$ cat src/rtl/dmem_copy_engine.sv
// Word-granular block-copy initiator for the single-port data memory.
// Copies LEN words SRC->DST one read/write pair at a time and sums the written words into CHK.
module dmem_copy_engine #(
  parameter int W  = 32,
  parameter int LW = 4
) (
  input  logic          CLK,
  input  logic          RST_N,
  input  logic          START,
  input  logic [W-1:0]  SRC,
  input  logic [W-1:0]  DST,
  input  logic [LW-1:0] LEN,
  output logic          BUSY,
  output logic          DONE,
  output logic [W-1:0]  CHK,
  output logic          MEM_WE,
  output logic [W-1:0]  MEM_A,
  output logic [W-1:0]  MEM_WD,
  input  logic [W-1:0]  MEM_RD
);

  typedef enum logic [1:0] {
    S_IDLE,
    S_RD,
    S_WR,
    S_FIN
  } state_t;

  state_t        state;
  logic [W-1:0]  src_q;
  logic [W-1:0]  dst_q;
  logic [W-1:0]  data_q;
  logic [LW-1:0] cnt_q;

  // The write-data port is the read buffer itself, so it holds in every state.
  assign MEM_WD = data_q;

  // Outputs are registered: each transition loads the values the next state presents.
  always_ff @(posedge CLK or negedge RST_N) begin
    if (!RST_N) begin
      state  <= S_IDLE;
      src_q  <= '0;
      dst_q  <= '0;
      cnt_q  <= '0;
      data_q <= '0;
      CHK    <= '0;
      BUSY   <= 1'b0;
      DONE   <= 1'b0;
      MEM_WE <= 1'b0;
      MEM_A  <= '0;
    end else begin
      case (state)
        S_IDLE: begin
          if (START) begin
            src_q <= SRC;
            dst_q <= DST;
            cnt_q <= LEN;
            CHK   <= '0;
            if (LEN != '0) begin
              state <= S_RD;
              BUSY  <= 1'b1;
              MEM_A <= SRC;
            end else begin
              state <= S_FIN;
              DONE  <= 1'b1;
            end
          end
        end
        S_RD: begin
          data_q <= MEM_RD;
          MEM_A  <= dst_q;
          MEM_WE <= 1'b1;
          state  <= S_WR;
        end
        S_WR: begin
          src_q  <= src_q + W'(1);
          dst_q  <= dst_q + W'(1);
          CHK    <= CHK + data_q;
          cnt_q  <= cnt_q - LW'(1);
          MEM_WE <= 1'b0;
          if (cnt_q == LW'(1)) begin
            state <= S_FIN;
            BUSY  <= 1'b0;
            DONE  <= 1'b1;
            MEM_A <= '0;
          end else begin
            state <= S_RD;
            MEM_A <= src_q + W'(1);
          end
        end
        S_FIN: begin
          DONE  <= 1'b0;
          state <= S_IDLE;
        end
        default: begin
          state <= S_IDLE;
        end
      endcase
    end
  end

endmodule
$ cat config.mk
export PLATFORM = asap7
export DESIGN_NAME = dmem_copy_engine
export DESIGN_NICKNAME = d
export VERILOG_FILES = /design/src/rtl/dmem_copy_engine.sv
export SDC_FILE = /design/constraint.sdc
export NUM_CORES = 1
export LEC_CHECK = 0
export BUFFER_PORTS_ARGS = -buffer_cell BUFx2_ASAP7_75t_R
export CAP_MARGIN = 20
export CORE_MARGIN = 1.5
export CORE_UTILIZATION = 50
export CORNER = WC
export DETAILED_ROUTE_END_ITERATION = 6
export GPL_TIMING_DRIVEN = 1
export PLACE_DENSITY_LB_ADDON = 0.08
export SYNTH_ARGS = -nofsm -noshare
export SYNTH_HDL_FRONTEND = slang
export SYNTH_SLANG_ARGS = --single-unit
export TNS_END_PERCENT = 5
$ cat constraint.sdc
# times in ps, capacitances in fF
create_clock -name CLK -period 898 [get_ports CLK]
set_input_delay 89.8 -clock CLK [delete_from_list [all_inputs] [get_ports CLK]]
set_output_delay 89.8 -clock CLK [all_outputs]
set_load 3 [all_outputs]
==> results_dict.tcl <==
set metrics [dict create \
    status "complete, no violations" \
    cts.root.buffer_cell "BUFx4" \
    drive_gt1_share_pct 38.0 \
    h-tree-depth 4 \
    cp_max_fo 7 \
    fin_cells 1825 \
    die_h_um 21.8 \
    hp-start "MEM_RD[31]" \
    fin_nets 1778 \
    die_area_um2 477 \
    finalHoldViolations 0 \
    wl_m2_um 1780 \
    grt_max_degree 87 \
    async_flop_share_pct 100 \
    fmax_ghz 1.31 \
    drc 0 \
    cp-startpoint "dst_q[0]$_DFFE_PN0P_" \
    cp_slowest_cell "DFFASRHQNx1" \
    grt_remaining_overflow 0 \
    synthToLayoutAreaGrowth_pct 16.0 \
    total_power_mw 1.51 \
    fin_crit_ps 762 \
    clk_pin_slew_ps 26 \
    grt_pass1_wl_um 6910 \
    rows 69 \
    drt-total-wl_um 4550 \
    fillers 2032 \
    synth_seq_cells 169 \
    endpoint_kind "flop" \
    first_pass_iters 4 \
    yosysWarnings 1 \
    maxCapViolCount 0 \
    ant_nets 0 \
    start_util_pct 50.7 \
    regArea_um2 64.1 \
    clk_path_buf_depth 2 \
    final_area_um2 206 \
    path_delay_family "simple AND/OR/NAND/NOR gates" \
    power_density_nw_per_um2 7340 \
    hpwl_um 3250 \
    critPathMaxStageDelay_ps 125 \
    yosysSeqAreaShare_pct 36.1 \
    multiInputGateArea_um2 98.3 \
    slew_violations 0 \
    rsz0062_at_grt "false" \
    drt-initial-drc-count 339 \
    cts_resized 0 \
    vias 14152 \
    synthFlopType "DFFASRHQNx1" \
    ir_drop_uv 2280 \
    cp.required_ps 1016 \
    r2r_start "dst_q[0]$_DFFE_PN0P_" \
    insertedDiodeCount 0 \
    portBuffers 201 \
    core_area_um2 350 \
    slew_headroom_pct 1.25 \
    worstSetupPathType "reg -> reg" \
    syn_inst 1325 \
    crit_path_start_kind "flop" \
    grt_pass1_vias 12585 \
    gr-usage-all-layers_pct 11.3 \
    worst_pin_slew_ps 316 \
    fin_crit_sh_pct 84.9 \
    skew_ps 8.57 \
    cp_cell_sequence "OR5x2 -> OR4x2 -> OR5x2 -> OR3x2 -> OR3x1 -> OR3x1 -> OR4x1 -> OA21x2 -> OA21x2" \
    clock_latency_ps 130 \
    synth_area_per_cell_um2 0.134 \
    viasPerCell 7.75 \
    gp_congestion 0.580 \
    wl_per_cell_um 2.49 \
    dp.cells 1744 \
    hold_path_class "in -> reg" \
    cts_tree "built" \
    setup_violations 0 \
    synthDistinctLibCells 44 \
    fp.dieW_um 21.8 \
    cts_inserted_buffers 17 \
    wl_m4_um 487 \
    m3_length_um 2140 \
    synth_area_um2 178 \
    cts_sinks 169 \
    arrival_ps 880 \
    p_leak_nw 1950 \
    placed_area_um2 197 \
    setup_tns_ps 0 \
    crit_buf_inv 0 \
    pin_count 202 \
]
[cell usage after synthesis (21+ instances only)]
cell type / instances / share of area [%]
DFFASRHQNx1: 169 / 36
INVx1: 165 / 4.1
AO21x1: 161 / 7.9
BUFx2: 100 / 4.1
OA21x2: 71 / 4.1
AND3x1: 69 / 3.4
OAI21x1: 58 / 3.8
OA211x2: 48 / 3.2
NAND2x1: 44 / 2.2
XNOR2x2: 44 / 4.0
OR3x1: 39 / 1.9
XOR2x2: 39 / 3.5
AND2x2: 36 / 1.8
MAJx2: 33 / 2.4
OR2x2: 32 / 1.6
NOR2x1: 27 / 1.3
AOI21x1: 25 / 1.6
AO221x1: 21 / 1.7
[final timing paths]
| path | end | slack, ps | cells after the start |
|---|---|---|---|
| max in group asynchronous | src_q[0]$_DFFE_PN0P_ | 661 | 4 |
| min reg2reg | MEM_A[25]$_DFFE_PN0P_ | 84 | 1 |
| max | dst_q[31]$_DFFE_PN0P_ | 136 | 9 |
| max reg2reg | dst_q[31]$_DFFE_PN0P_ | 136 | 9 |
| min in group asynchronous | MEM_WD[21]$_DFFE_PN0P_ | 19 | 3 |
| min | MEM_WD[31]$_DFFE_PN0P_ | 8 | 3 |
[sequential cells by signal, summed over array words and instances (netlist names)]
register,cells
CHK,32
MEM_A,32
MEM_WD,32
dst_q,32
src_q,32
cnt_q,4
state,2
BUSY,1
DONE,1
MEM_WE,1
[cell type report]
| class | count | share of cell area, % |
|---|---|---|
| Inverter | 165 | 3.55 |
| Clock buffer | 23 | 2.11 |
| Clock inverter | 9 | 0.368 |
| Multi-Input combinational cell | 885 | 47.7 |
| Sequential cell | 169 | 31.1 |
| Tie cell | 169 | 3.59 |
| Tap cell | 138 | 1.95 |
| Timing Repair Buffer | 267 | 9.61 |
[timing repair]
action                    4_1_cts  5_1_grt
hold buffers                   21       28
hold endpoints to repair       85       39
setup buffers                   0        0
[per-stage QoR]
step / util (%) / worst slack (ps) / hold WS [ps]
after floorplan: - / 184 / 61.6
after global placement: 56.4 / 150 / 82.4
after detailed placement: 56.4 / 146 / 84.1
after CTS: 58.2 / 138 / 0.0360
after global routing: 58.8 / 120 / 0.0299
final: 58.8 / 136 / 8.50
[worst reg2reg max path: cells and delay by family (launching register included)]
| kind | cells | stage delay (ps) |
|---|---|---|
| DFF | 1 | 125 |
| AOI/OAI and AO/OA | 2 | 67 |
| and+or+nand+nor | 7 | 559 |
[power breakdown]
part	switching [mW]	leakage, nW	internal [mW]
clock network	0.0686	100	0.0814
registers	0.118	412	0.310
logic	0.474	1440	0.457
total	0.661	1950	0.848
[kinds of logic (layout without fill, tap and decap cells)]
logic type | Yosys count | count (layout) | share of synthesized area [%]
AO/OA/AOI/OAI | 471 | 471 | 29.8
XOR/XNOR | 83 | 83 | 7.50
adder cells (fa/ha/maj) | 34 | 34 | 2.55
buffers and inverters | 270 | 464 | 8.53
flip-flops | 169 | 169 | 36.1
other | 1 | 169 | 0.0246
AND/OR/NAND/NOR | 297 | 297 | 15.4
[cells in the final DEF, fill, tap and decap left out, drive strengths merged, types with 39 or more instances in the layout]
master       n
AND3        69
AO21       161
BUF        290
DFFASRHQN  169
INV        174
NAND2       44
OA21        71
OA211       48
OAI21       58
OR3         40
TIEHI      169
XNOR2       44
XOR2        39
[metal layers]
layer / GRT usage [%] / part of all wire (%) / vias to the layer above
M1: - / - / 5164
M2: 27.5 / 39 / 7933
M3: 21.6 / 47 / 911
M4: 3.49 / 11 / 142
M5: 2.71 / 3.0 / 2
M6: 0 / 0 / 0
M7: 0 / 0 / -
(Power assumes the default switching activity.)
